File: config.mk
export PLATFORM = asap7
export DESIGN_NAME = jtag_tap_driver
export DESIGN_NICKNAME = d
export VERILOG_FILES = /design/src/rtl/jtag_tap_driver.sv
export SDC_FILE = /design/constraint.sdc
export NUM_CORES = 1
export LEC_CHECK = 0
export BUFFER_PORTS_ARGS = -buffer_cell BUFx2_ASAP7_75t_R
export CAP_MARGIN = 20
export CORE_MARGIN = 0.5
export CORE_UTILIZATION = 50
export CORNER = BC
export CTS_BUF_LIST = BUFx4_ASAP7_75t_R BUFx8_ASAP7_75t_R
export CTS_CLUSTER_DIAMETER = 40
export DETAILED_ROUTE_END_ITERATION = 8
export GPL_TIMING_DRIVEN = 0
export PLACE_DENSITY_LB_ADDON = 0.15
export SLEW_MARGIN = 40
export SYNTH_ARGS = -nofsm -noshare
export SYNTH_HDL_FRONTEND = slang
export SYNTH_SLANG_ARGS = --single-unit
File: constraint.sdc
# times in ps, capacitances in fF
create_clock -name tclk -period 380 [get_ports tclk]
set_input_delay 38 -clock tclk [delete_from_list [all_inputs] [get_ports tclk]]
set_output_delay 38 -clock tclk [all_outputs]
set_load 2 [all_outputs]
File: src/rtl/jtag_tap_driver.sv
// Host-side JTAG master: turns reset/IR/DR/idle commands into TMS/TDI sequences on tclk,
// captures TDO, and tracks the target TAP state in a shadow copy.
module jtag_tap_driver #(
  parameter int unsigned MAX_LEN = 32,
  parameter int unsigned LEN_W   = $clog2(MAX_LEN + 1)
) (
  input  logic               tclk,
  input  logic               trst_n,
  input  logic               cmd_valid,
  output logic               cmd_ready,
  input  logic [1:0]         cmd_op,
  input  logic [LEN_W-1:0]   cmd_len,
  input  logic [MAX_LEN-1:0] cmd_data,
  output logic               tms,
  output logic               tdi,
  input  logic               tdo,
  output logic               rsp_valid,
  output logic [MAX_LEN-1:0] rsp_data,
  output logic [3:0]         shadow_state
);

  localparam int unsigned CntW = (LEN_W > 3) ? LEN_W : 3;
  localparam logic [CntW-1:0]  CntOne   = CntW'(1);
  localparam logic [LEN_W-1:0] MaxLenL  = LEN_W'(MAX_LEN);
  localparam logic [CntW-1:0]  MaxLenM1 = CntW'(MAX_LEN - 1);

  localparam logic [1:0] OpReset = 2'b00;
  localparam logic [1:0] OpIr    = 2'b01;
  localparam logic [1:0] OpDr    = 2'b10;
  localparam logic [1:0] OpRun   = 2'b11;

  localparam logic [3:0] TapTlr = 4'd0;
  localparam logic [3:0] TapRti = 4'd1;

  typedef enum logic [2:0] {StIdle, StLead, StNav, StShift, StExit, StRun} state_e;

  function automatic logic [3:0] tap_next(input logic [3:0] s, input logic m);
    case (s)
      4'd0:    tap_next = m ? 4'd0  : 4'd1;
      4'd1:    tap_next = m ? 4'd2  : 4'd1;
      4'd2:    tap_next = m ? 4'd9  : 4'd3;
      4'd3:    tap_next = m ? 4'd5  : 4'd4;
      4'd4:    tap_next = m ? 4'd5  : 4'd4;
      4'd5:    tap_next = m ? 4'd8  : 4'd6;
      4'd6:    tap_next = m ? 4'd7  : 4'd6;
      4'd7:    tap_next = m ? 4'd8  : 4'd4;
      4'd8:    tap_next = m ? 4'd2  : 4'd1;
      4'd9:    tap_next = m ? 4'd0  : 4'd10;
      4'd10:   tap_next = m ? 4'd12 : 4'd11;
      4'd11:   tap_next = m ? 4'd12 : 4'd11;
      4'd12:   tap_next = m ? 4'd15 : 4'd13;
      4'd13:   tap_next = m ? 4'd14 : 4'd13;
      4'd14:   tap_next = m ? 4'd15 : 4'd11;
      default: tap_next = m ? 4'd2  : 4'd1;
    endcase
  endfunction

  state_e             state_q, state_d;
  logic               tms_q, tms_d, tdi_q, tdi_d;
  logic [3:0]         shadow_q;
  logic [CntW-1:0]    cnt_q, cnt_d, len_q, len_d;
  logic [3:0]         pat_q, pat_d;
  logic [1:0]         op_q, op_d;
  logic [MAX_LEN-1:0] data_q, data_d, mask_q, mask_d, rsp_data_q, rsp_data_d;
  logic               rsp_valid_q, rsp_valid_d, ready_q;

  // Values decoded from the command on the accept edge.
  logic [1:0]      acc_op;
  logic [3:0]      acc_pat;
  logic [CntW-1:0] acc_nav, acc_len_m1, acc_run_m1;

  always_comb begin
    // A shadow outside RTI/TLR while idle means we lost track: recover with a TAP reset.
    acc_op = ((shadow_q != TapRti) && (shadow_q != TapTlr)) ? OpReset : cmd_op;
    if (cmd_len == '0)          acc_len_m1 = '0;
    else if (cmd_len > MaxLenL) acc_len_m1 = MaxLenM1;
    else                        acc_len_m1 = CntW'(cmd_len) - CntOne;
    acc_run_m1 = (cmd_len == '0) ? '0 : CntW'(cmd_len) - CntOne;
    case (acc_op)
      OpIr:    begin acc_pat = 4'b0011; acc_nav = CntW'(4); end
      OpDr:    begin acc_pat = 4'b0001; acc_nav = CntW'(3); end
      default: begin acc_pat = 4'b1111; acc_nav = CntW'(4); end
    endcase
  end

  // state_q names the phase of the bit currently on TMS; each edge picks the next bit.
  always_comb begin
    state_d     = state_q;
    tms_d       = tms_q;
    tdi_d       = 1'b0;
    cnt_d       = cnt_q;
    len_d       = len_q;
    pat_d       = pat_q;
    op_d        = op_q;
    data_d      = data_q;
    mask_d      = mask_q;
    rsp_data_d  = rsp_data_q;
    rsp_valid_d = 1'b0;

    if (state_q == StShift) begin
      if (tdo) rsp_data_d = rsp_data_q | mask_q;
      mask_d = mask_q << 1;
    end

    unique case (state_q)
      StIdle: begin
        tms_d = 1'b0;
        if (cmd_valid && ready_q) begin
          op_d       = acc_op;
          pat_d      = acc_pat;
          len_d      = acc_len_m1;
          data_d     = cmd_data;
          mask_d     = MAX_LEN'(1);
          rsp_data_d = '0;
          cnt_d      = (acc_op == OpRun) ? acc_run_m1 : acc_nav;
          if (shadow_q == TapTlr) begin
            state_d = StLead;
          end else if (acc_op == OpRun) begin
            state_d = StRun;
          end else begin
            state_d = StNav;
            tms_d   = acc_pat[0];
            pat_d   = acc_pat >> 1;
            cnt_d   = acc_nav - CntOne;
          end
        end
      end
      StLead: begin
        tms_d = 1'b0;
        if (op_q == OpRun) begin
          state_d = StRun;
        end else begin
          state_d = StNav;
          tms_d   = pat_q[0];
          pat_d   = pat_q >> 1;
          cnt_d   = cnt_q - CntOne;
        end
      end
      StNav: begin
        if (cnt_q != '0) begin
          tms_d = pat_q[0];
          pat_d = pat_q >> 1;
          cnt_d = cnt_q - CntOne;
        end else if (op_q == OpReset) begin
          state_d = StExit;
          tms_d   = 1'b1;
          cnt_d   = CntOne;
        end else begin
          state_d = StShift;
          tms_d   = (len_q == '0);
          tdi_d   = data_q[0];
          data_d  = data_q >> 1;
          cnt_d   = len_q;
        end
      end
      StShift: begin
        if (cnt_q == '0) begin
          state_d = StExit;
          tms_d   = 1'b1;
          cnt_d   = CntOne;
        end else begin
          tms_d  = (cnt_q == CntOne);
          tdi_d  = data_q[0];
          data_d = data_q >> 1;
          cnt_d  = cnt_q - CntOne;
        end
      end
      StExit: begin
        tms_d = 1'b0;
        if (cnt_q != '0) begin
          cnt_d = cnt_q - CntOne;
        end else begin
          state_d     = StIdle;
          rsp_valid_d = 1'b1;
        end
      end
      StRun: begin
        tms_d = 1'b0;
        if (cnt_q != '0) begin
          cnt_d = cnt_q - CntOne;
        end else begin
          state_d     = StIdle;
          rsp_valid_d = 1'b1;
        end
      end
      default: begin
        state_d = StIdle;
        tms_d   = 1'b0;
      end
    endcase
  end

  always_ff @(posedge tclk or negedge trst_n) begin
    if (!trst_n) begin
      state_q     <= StIdle;
      tms_q       <= 1'b1;
      tdi_q       <= 1'b0;
      shadow_q    <= TapTlr;
      cnt_q       <= '0;
      len_q       <= '0;
      pat_q       <= '0;
      op_q        <= OpReset;
      data_q      <= '0;
      mask_q      <= '0;
      rsp_data_q  <= '0;
      rsp_valid_q <= 1'b0;
      ready_q     <= 1'b0;
    end else begin
      state_q     <= state_d;
      tms_q       <= tms_d;
      tdi_q       <= tdi_d;
      shadow_q    <= tap_next(shadow_q, tms_q);
      cnt_q       <= cnt_d;
      len_q       <= len_d;
      pat_q       <= pat_d;
      op_q        <= op_d;
      data_q      <= data_d;
      mask_q      <= mask_d;
      rsp_data_q  <= rsp_data_d;
      rsp_valid_q <= rsp_valid_d;
      ready_q     <= (state_d == StIdle);
    end
  end

  assign cmd_ready    = ready_q;
  assign tms          = tms_q;
  assign tdi          = tdi_q;
  assign rsp_valid    = rsp_valid_q;
  assign rsp_data     = rsp_data_q;
  assign shadow_state = shadow_q;

endmodule

==> impl_metrics.json, run 1 <==
{
  "die_area_um2": 221.6,
  "yosysMostFrequentCell": "DFFASRHQNx1",
  "drc": 0,
  "finalSetupViolCount": 0,
  "startpoint_type": "register",
  "tns_ps": 0,
  "cts-resized-gates": 0,
  "worst_pin_slew_ps": 71.90,
  "power_density_mw_per_mm2": 7251,
  "die_x_um": 14.89,
  "power_leakage_nw": 70.15,
  "tritoncts": "done",
  "grtUsagem2_pct": 24.32,
  "fp.dieH_um": 14.89,
  "slew_headroom_pct": 77.53,
  "dp_cells": 990,
  "avgSynthCellArea_um2": 0.1416,
  "grt-ovfl-total": 0,
  "hold_viol_final": 0,
  "cp_max_fo": 10,
  "ys.warnings.count": 1,
  "grt_pass1_vias": 6543,
  "end_kind": "register",
  "yosysTopAreaCellShare_pct": 48.75,
  "drive_above_1_share_pct": 33.01,
  "clk_pin_slew_ps": 12,
  "synth_top_area_cell": "DFFASRHQNx1",
  "clock_sinks": 124,
  "postRouteAntennaNets": 0,
  "grt_busiest_layer": "M2",
  "worst-setup-path-type": "register to register",
  "fin_skew_ps": 7.315,
  "core_um2": 190.4,
  "synth_seq_cells": 124,
  "initial_core_util_pct": 50.65,
  "vias": 6806,
  "ir_drop_uv": 2839,
  "dpl.hpwl_mm": 1.343,
  "num_rows": 51,
  "arrival_ps": 284,
  "synth_ff_type": "DFFASRHQNx1",
  "grt_max_degree": 50,
  "viasPerCell": 6.653,
  "netlist_instances": 681,
  "finalCritPeriodShare_pct": 63.71,
  "num_antenna_cells": 0,
  "avgRoutedWirePerCell_um": 1.813,
  "seq_area_frac_synth_pct": 48.75,
  "layout.cells.non_filler": 1023,
  "io_buffers": 82,
  "use_m4_pct": 2.735,
  "outcome": "finished clean",
  "drt-total-wl_mm": 1.855,
  "root_buffer": "BUFx4",
  "post-route-util_pct": 60.98,
  "grt.m3_usage_pct": 21.30,
  "drtIter0Drc": 197,
  "n_fill_cell": 1032,
  "rsz0062_at_grt": "false",
  "syn_to_final_growth_pct": 20.38,
  "synth-async-reset-ratio_pct": 100.0,
  "maxClockFrequency_ghz": 4.131,
  "final_nets": 953,
  "grt_pass1_wl_mm": 3.072,
  "ys_top_cells_by_area": "DFFASRHQNx1 49%, OA21x2 7.5%, NAND2x1 7.1%",
  "cts_max_level": 4,
  "syn_area_um2": 96.42,
  "finalMaxSlewViolations": 0,
  "maxCapViolCount": 0,
  "dr.pass1.iters": 4,
  "cts_made_buffers": 17,
  "synthTopCellsByCount": "124 x DFFASRHQNx1, 92 x INVx1, 78 x NAND2x1",
  "required_ps": 422,
  "synth.distinct_cells": 36,
  "ctsLongestPathBuffers": 2,
  "min_period_ps": 242.1,
  "place_congestion": 0.5771,
  "grt_usage_pct": 10.45,
  "hp-class": "primary input to register",
  "clock_latency_ps": 61,
  "io_pins": 84
}
[cells by family (layout without fill, tap and decap cells)]
| family | Yosys count | in the layout | share of synthesized area, % |
|---|---|---|---|
| simple gates | 211 | 211 | 19.73 |
| compound gates | 199 | 199 | 22.18 |
| flops | 124 | 124 | 48.75 |
| fa+ha+maj | 1 | 1 | 0.1361 |
| other cells | 1 | 124 | 0.04537 |
| buf+inv | 140 | 257 | 8.317 |
| xor+xnor | 5 | 5 | 0.8317 |
[final cells by class]
cell class                      count  area [um2]  share of cell area [%]
Buffer                             48       3.995                   3.442
Clock buffer                       22       3.776                   3.253
Clock inverter                      9      0.7290                  0.6281
Inverter                           92       4.024                   3.467
Multi-Input combinational cell    416       41.35                   35.62
Sequential cell                   124       47.01                   40.50
Tap cell                          102       2.974                   2.563
Tie cell                          124       5.424                   4.673
Timing Repair Buffer               86       6.794                   5.854
[power by group]
group / internal [mW] / switching [mW]
sequential: 0.323 / 0.000217
combinational: 0.0164 / 0.0335
clock: 0.269 / 0.200
total: 0.608 / 0.233
[path summary, 6_finish.rpt]
check | to | cells past startpoint | from | slack (ps)
worst max-delay path | data_q[14] | 8 | state_q[2] | 138
worst min-delay path | data_q[31] | 3 | cmd_data[31] | 3
worst max register to register | data_q[14] | 8 | state_q[2] | 138
worst min register to register | tdi | 1 | data_q[0] | 39
max in group asynchronous | tms | 4 | trst_n | 288
min in group asynchronous | rsp_data[13] | 3 | trst_n | 10
[layout by cell type (no fill, tap or decap), types with 3 or more instances in the layout]
cell type / netlist / routed
DFFASRHQNx1: 124 / 124
TIEHIx1: 1 / 124
BUFx2: 38 / 121
INVx1: 92 / 92
NAND2x1: 78 / 78
OA21x2: 71 / 71
NOR2x1: 66 / 66
AO21x1: 52 / 52
OA211x2: 44 / 44
BUFx8: 0 / 21
AND3x1: 19 / 19
OR3x1: 15 / 15
AND2x2: 13 / 13
BUFx6f: 6 / 6
AND4x1: 6 / 6
OAI21x1: 6 / 6
AOI22x1: 5 / 5
AOI21x1: 5 / 5
BUFx3: 4 / 4
AOI211x1: 4 / 4
OAI22x1: 4 / 4
XOR2x2: 4 / 4
INVx4: 0 / 4
NAND3x1: 3 / 3
OR4x1: 3 / 3
INVx3: 0 / 3
[per-stage QoR]
step	hold WS, ps	area [um2]	worst slack [ps]	total power [mW]
after floorplan	12.21	101.8	162.3	0.3545
after global placement	40.94	110.8	119.5	0.3789
after detailed placement	41.41	111.4	145.3	0.3804
after CTS	1.859	116.0	142.5	0.8465
after global routing	0.05622	116.1	133.3	0.8651
final	3.463	116.1	137.9	0.8417
[worst max-delay path, stage by stage (launching register included)]
cell	delay, ps
DFFASRHQNx1	39
BUFx2	24
AND3x1	32
AND3x1	36
AOI221x1	18
BUFx3	26
BUFx6f	21
NAND2x1	10
OA21x2	17
[metal layers]
metal / routed length, um / share of wire [%]
M4: 137 / 7.4
M2: 717 / 39
M6: 0 / 0
M5: 47 / 2.5
M3: 952 / 51
M7: 0 / 0
[registers in the layout, indices dropped and copies added, names as in the netlist]
signal        flops
len_q             5
tms               1
rsp_valid         1
rsp_data         32
state_q           3
mask_q           32
pat_q             4
cmd_ready         1
data_q           32
cnt_q             6
shadow_state      4
op_q              2
tdi               1
[repair_timing]
| item | 4_1_cts | 5_1_grt |
|---|---|---|
| hold buffers | 1 | 1 |
| setup buffers | 0 | 0 |
| endpoints found under the hold margin | 27 | 4 |
No activity file was read; power rests on OpenSTA's default activity.
==> run 2: changes to the inputs <==
- clock period: 380 -> 200 ps (I/O delays scaled with it)
==> run 2 against run 1 <==
Net effect:
- the flow now finishes with violations (negative setup slack)
- first-iteration DRC count fell by 18%
- global-route usage rose by 0.37 points
- fmax rose by 12%
- register-to-register slack got worse by 150 ps
- critical path type unchanged
==> impl_metrics.json, run 2 (same netlist as run 1, synthesis figures left out) <==
{
  "outcome": "finished with violations",
  "violations": "negative setup slack",
  "layout_common_cells": "150 x BUFx2, 124 x DFFASRHQNx1, 124 x TIEHIx1",
  "m3RoutedLength_mm": 1.048,
  "r2r_setup_slack_ps": -16,
  "die_area_um2": 221.6,
  "fp.dieH_um": 14.89,
  "postRouteAntennaNets": 0,
  "min_period_ps": 215.9,
  "finalSetupViolCount": 39,
  "num_antenna_cells": 0,
  "dpl.hpwl_mm": 1.356,
  "fin_skew_ps": 3.712,
  "cts_made_buffers": 17,
  "worst_pin_slew_ps": 55.53,
  "io_pins": 84,
  "wl_m4_um": 139,
  "path_cells": "AND4x2 > OA211x2 > AOI221x1 > BUFx5 > BUFx6f > NAND2x1 > OA21x2",
  "hp-start": "cmd_data[22]",
  "finalMaxSlewViolations": 0,
  "arrival_ps": 258,
  "core_um2": 190.4,
  "layout.cells.non_filler": 1103,
  "io_buffers": 82,
  "regToRegStartpoint": "cnt_q[3]",
  "timing.hold.worst_endpoint": "data_q[22]",
  "dp_cells": 991,
  "drt-total-wl_mm": 1.995,
  "grt-ovfl-total": 0,
  "num_rows": 51,
  "vias": 7307,
  "die_x_um": 14.89,
  "cp_max_fo": 8,
  "grt_usage_pct": 10.82,
  "required_ps": 242,
  "grt_pass1_wl_mm": 3.162,
  "place_congestion": 0.5709,
  "ir_drop_uv": 5679,
  "worstReg2RegEnd": "data_q[29]",
  "drc": 0,
  "hold_viol_final": 0,
  "power_leakage_nw": 80.01,
  "tritoncts": "done",
  "layout_commonest_cell": "BUFx2",
  "finalCritPeriodShare_pct": 107.9,
  "dr.pass1.iters": 4,
  "maxClockFrequency_ghz": 4.633,
  "rsz0062_at_grt": "true",
  "reg2reg_depth": 7,
  "worst_slack_ps": -15.87,
  "tns_ps": -406.8,
  "final_nets": 1033,
  "clock_latency_ps": 58,
  "worst-setup-path-type": "register to register",
  "slowest_delay_ps": 46,
  "slowest_stage": "DFFASRHQNx1",
  "cts_max_level": 4,
  "avgRoutedWirePerCell_um": 1.809,
  "viasPerCell": 6.625,
  "clock_sinks": 124,
  "drtIter0Drc": 161,
  "syn_to_final_growth_pct": 29.09,
  "hp-class": "primary input to register",
  "end_kind": "register",
  "startpoint_type": "register",
  "clk_pin_slew_ps": 13,
  "grt_pass1_vias": 6680,
  "slew_headroom_pct": 82.65,
  "maxCapViolCount": 0,
  "n_fill_cell": 990,
  "root_buffer": "BUFx4",
  "initial_core_util_pct": 50.65,
  "power_density_mw_per_mm2": 12250,
  "min_path_cells": 4,
  "place_ws_ps": -34.48,
  "drive_above_1_share_pct": 40.46,
  "grt_max_degree": 48,
  "wl_m2_um": 761,
  "ctsLongestPathBuffers": 2
}
run 2: changes by cell type in the layout (fill, tap and decap cells not counted), sizes merged:
cell and delta:
BUF +76, INV +4
run 2: worst max-delay path by stage:
stage	startpoint	endpoint	slack (ps)
2_1_floorplan	cnt_q[0]	data_q[10]	-17
3_3_place_gp	trst_n	tms	-47
3_5_place_dp	state_q[2]	data_q[6]	-34
4_1_cts	cnt_q[0]	data_q[25]	-22
5_1_grt	cnt_q[3]	data_q[29]	-19
6_report	cnt_q[3]	data_q[29]	-16
run 2: routing by layer:
layer / GRT usage (%) / part of all wire, % / vias to the layer above
M1: - / - / 2747
M2: 25.49 / 38 / 4097
M3: 22.26 / 53 / 390
M4: 2.294 / 7.0 / 73
M5: 2.934 / 2.3 / 0
M6: 0 / 0 / 0
M7: 0 / 0 / -
run 2: metrics by stage:
stage / power (mW) / hold slack, ps / utilization [%] / instance area, um2
6_report: 1.525 / 1.547 / 65.39 / 124.5
5_1_grt: 1.567 / 0.01018 / 65.39 / 124.5
4_1_cts: 1.527 / 0.2749 / 63.42 / 120.7
3_5_place_dp: 0.7258 / 41.28 / 58.70 / 111.7
3_3_place_gp: 0.7200 / 40.39 / 58.18 / 110.8
2_1_floorplan: 0.6735 / -5.792 / - / 101.8
run 2: report_power, final:
group / total (mW) / switching, mW / internal (mW)
Clock: 0.793 / 0.378 / 0.415
Sequential: 0.615 / 0.000426 / 0.614
Combinational: 0.118 / 0.0695 / 0.0480
run 2: area by class of cell:
| type | instances | area, um2 | share of cell area (%) |
|---|---|---|---|
| Tie cell | 124 | 5.424 | 4.358 |
| Timing Repair Buffer | 170 | 14.24 | 11.44 |
| Buffer | 44 | 4.228 | 3.397 |
| Inverter | 92 | 4.053 | 3.256 |
| Clock inverter | 13 | 0.9331 | 0.7497 |
| Tap cell | 102 | 2.974 | 2.390 |
| Clock buffer | 18 | 3.003 | 2.413 |
| Sequential cell | 124 | 47.01 | 37.77 |
| Multi-Input combinational cell | 416 | 42.60 | 34.23 |
run 2: critical path: cells and delay by family, from the launching register on:
kind / cells / cell delay (ps)
and+or+nand+nor: 2 / 45
buffers and inverters: 2 / 48
AOI/OAI and AO/OA: 3 / 58
DFF: 1 / 46
run 2: timing repair:
action | 4_1_cts | 5_1_grt
endpoints found under the setup margin | 104 | 101
pin swaps | 5 | 11
endpoints found under the hold margin | 86 | 7
setup buffers | 13 | 19
cloned | 4 | 1
resized for setup | 24 | 49
hold buffers | 41 | 7
==> run 3: changes to the inputs <==
==> constraint.sdc (replaced) <==
# times in ps, capacitances in fF
create_clock -name tclk -period 200 [get_ports tclk]
set_input_delay 40 -clock tclk [delete_from_list [all_inputs] [get_ports tclk]]
set_output_delay 40 -clock tclk [all_outputs]
set_load 2 [all_outputs]
==> run 3 against run 2 <==
Net effect:
- the flow still finishes with violations (negative setup slack)
- largest cell class unchanged
- sequential power barely moved
- power fell by 1.4%
- first-iteration DRC count increased by 6.8%
- cell count fell by 4.1%
- clock skew increased by 0.098 ps
- count of clock-buffer cells in the layout unchanged
- hold slack gained 2.7 ps
- non-clock buffer count is 45 lower
- die area stayed put
- highest routed layer unchanged
- worst setup slack improved by 5.7 ps
- flip-flop and latch count stayed put
==> impl_metrics.json, run 3 (same netlist as run 1, synthesis figures left out) <==
{
  "outcome": "finished with violations",
  "violations": "negative setup slack",
  "postRouteAntennaNets": 0,
  "clock_sinks": 124,
  "finalCritPeriodShare_pct": 105.1,
  "io_buffers": 82,
  "clock_power_share_pct": 52.6,
  "multi_input_area_um2": 42.60,
  "worst_pin_slew_ps": 57.34,
  "grt_usage_pct": 10.67,
  "p_switching_uw": 442.1,
  "maxClockFrequency_ghz": 4.757,
  "place_ws_ps": -34.48,
  "end_kind": "register",
  "grt_pass1_wl_mm": 3.107,
  "fp.dieH_um": 14.89,
  "power_leakage_nw": 78.32,
  "p_sw_share_pct": 29.39,
  "vias": 7099,
  "root_buffer": "BUFx4",
  "worst-setup-path-type": "register to register",
  "place_congestion": 0.5709,
  "avgRoutedWirePerCell_um": 1.855,
  "viasPerCell": 6.710,
  "power_density_mw_per_mm2": 12400,
  "core_um2": 190.4,
  "hp-class": "primary input to register",
  "final_nets": 988,
  "slew_headroom_pct": 82.08,
  "drtIter0Drc": 172,
  "clk_pin_slew_ps": 12,
  "sequentialPowerShare_pct": 40.9,
  "cts_made_buffers": 17,
  "hold_viol_final": 0,
  "die_area_um2": 221.6,
  "initial_core_util_pct": 50.65,
  "die_x_um": 14.89,
  "startpoint_type": "register",
  "dpl.hpwl_mm": 1.356,
  "maxCapViolCount": 0,
  "drc": 0,
  "io_pins": 84,
  "finalSetupViolCount": 36,
  "num_antenna_cells": 0,
  "syn_to_final_growth_pct": 25.80,
  "tritoncts": "done",
  "layout.cells.non_filler": 1058,
  "arrival_ps": 252,
  "grt_pass1_vias": 6473,
  "worst_slack_ps": -10.20,
  "cts_max_level": 4,
  "area.sequential_um2": 47.01,
  "internal-power_mw": 1.062,
  "layout_common_cells": "124 x DFFASRHQNx1, 124 x TIEHIx1, 103 x BUFx2",
  "fin_skew_ps": 3.810,
  "dp_cells": 991,
  "pwr-share-comb_pct": 6.5,
  "min_period_ps": 210.2,
  "dr.pass1.iters": 4,
  "num_rows": 51,
  "n_fill_cell": 1011,
  "drt-total-wl_mm": 1.963,
  "finalMaxSlewViolations": 0,
  "required_ps": 242,
  "rsz0062_at_grt": "true",
  "grt_max_degree": 48,
  "whs_ps": 4.291,
  "clock_latency_ps": 58,
  "ctsLongestPathBuffers": 2,
  "grt-ovfl-total": 0,
  "ir_drop_uv": 5689,
  "cp_max_fo": 8,
  "drive_above_1_share_pct": 37.97
}
run 3: cell count changes in the layout (fill, tap and decap cells not counted), sizes merged:
cell | previous run | this run
BUF | 232 | 187
run 3: layout make-up:
type                    count  area share (%)
plain buffers              45           3.630
clock buffers              18           2.476
clock inverters            13          0.7693
inverters                  92           3.378
multi-input cells         416           35.12
flip-flops and latches    124           38.75
well taps                 102           2.452
tie cells                 124           4.472
repair buffers            124           8.943
run 3: power by group through the flow:
| stage | clock network, mW | registers (mW) | logic (mW) |
|---|---|---|---|
| global route | 0.828 | 0.614 | 0.104 |
| floorplan | 0 | 0.629 | 0.0441 |
| global placement | 0 | 0.633 | 0.0872 |
| CTS | 0.798 | 0.615 | 0.0970 |
| detailed placement | 0 | 0.629 | 0.0965 |
| finish | 0.792 | 0.615 | 0.0976 |
run 3: per-layer routing:
layer  global-route usage (%)  routed length, um  up-vias  share of wire, %
M7                          0                  0        -                 0
M2                      25.20                743     3956                38
M6                          0                  0        0                 0
M4                      2.347                149       64               7.6
M1                          -                  -     2657                 -
M5                      3.300                 54        0               2.8
M3                      21.56               1015      422                52
run 3: what timing repair did:
action | 4_1_cts | 5_1_grt
hold endpoints to repair | 23 | 0
gates resized for setup | 25 | 53
setup buffers | 13 | 20
gates cloned | 4 | 1
hold buffers | 1 | 0
setup endpoints to repair | 105 | 103
pin swaps | 5 | 10
run 3: worst max-delay path, stage by stage (launching register included):
cell,delay (ps)
DFFASRHQNx1,46
AND4x2,35
OA211x2,25
AOI221x1,18
BUFx6f,24
BUFx6f,18
NAND2x1,9
OA21x2,17
run 3: through the flow:
| step | total power, mW | utilization (%) | setup TNS [ps] | instance area, um2 |
|---|---|---|---|---|
| 2_1_floorplan | 0.6735 | - | -527.0 | 101.8 |
| 4_1_cts | 1.510 | 61.89 | -710.2 | 117.8 |
| 5_1_grt | 1.546 | 63.72 | -420.1 | 121.3 |
| 3_5_place_dp | 0.7258 | 58.70 | -2276 | 111.7 |
| 6_report | 1.504 | 63.72 | -234.6 | 121.3 |
| 3_3_place_gp | 0.7200 | 58.18 | -2173 | 110.8 |
run 3: final timing paths:
| kind | from | slack, ps | cells after the start | end |
|---|---|---|---|---|
| min | cmd_data[31] | 4 | 3 | data_q[31] |
| max | cnt_q[3] | -10 | 7 | data_q[28] |
| min in group asynchronous | trst_n | 7 | 3 | rsp_data[15] |
| min reg2reg | data_q[0] | 41 | 1 | tdi |
| max in group asynchronous | trst_n | 97 | 5 | tms |
| max reg2reg | cnt_q[3] | -10 | 7 | data_q[28] |
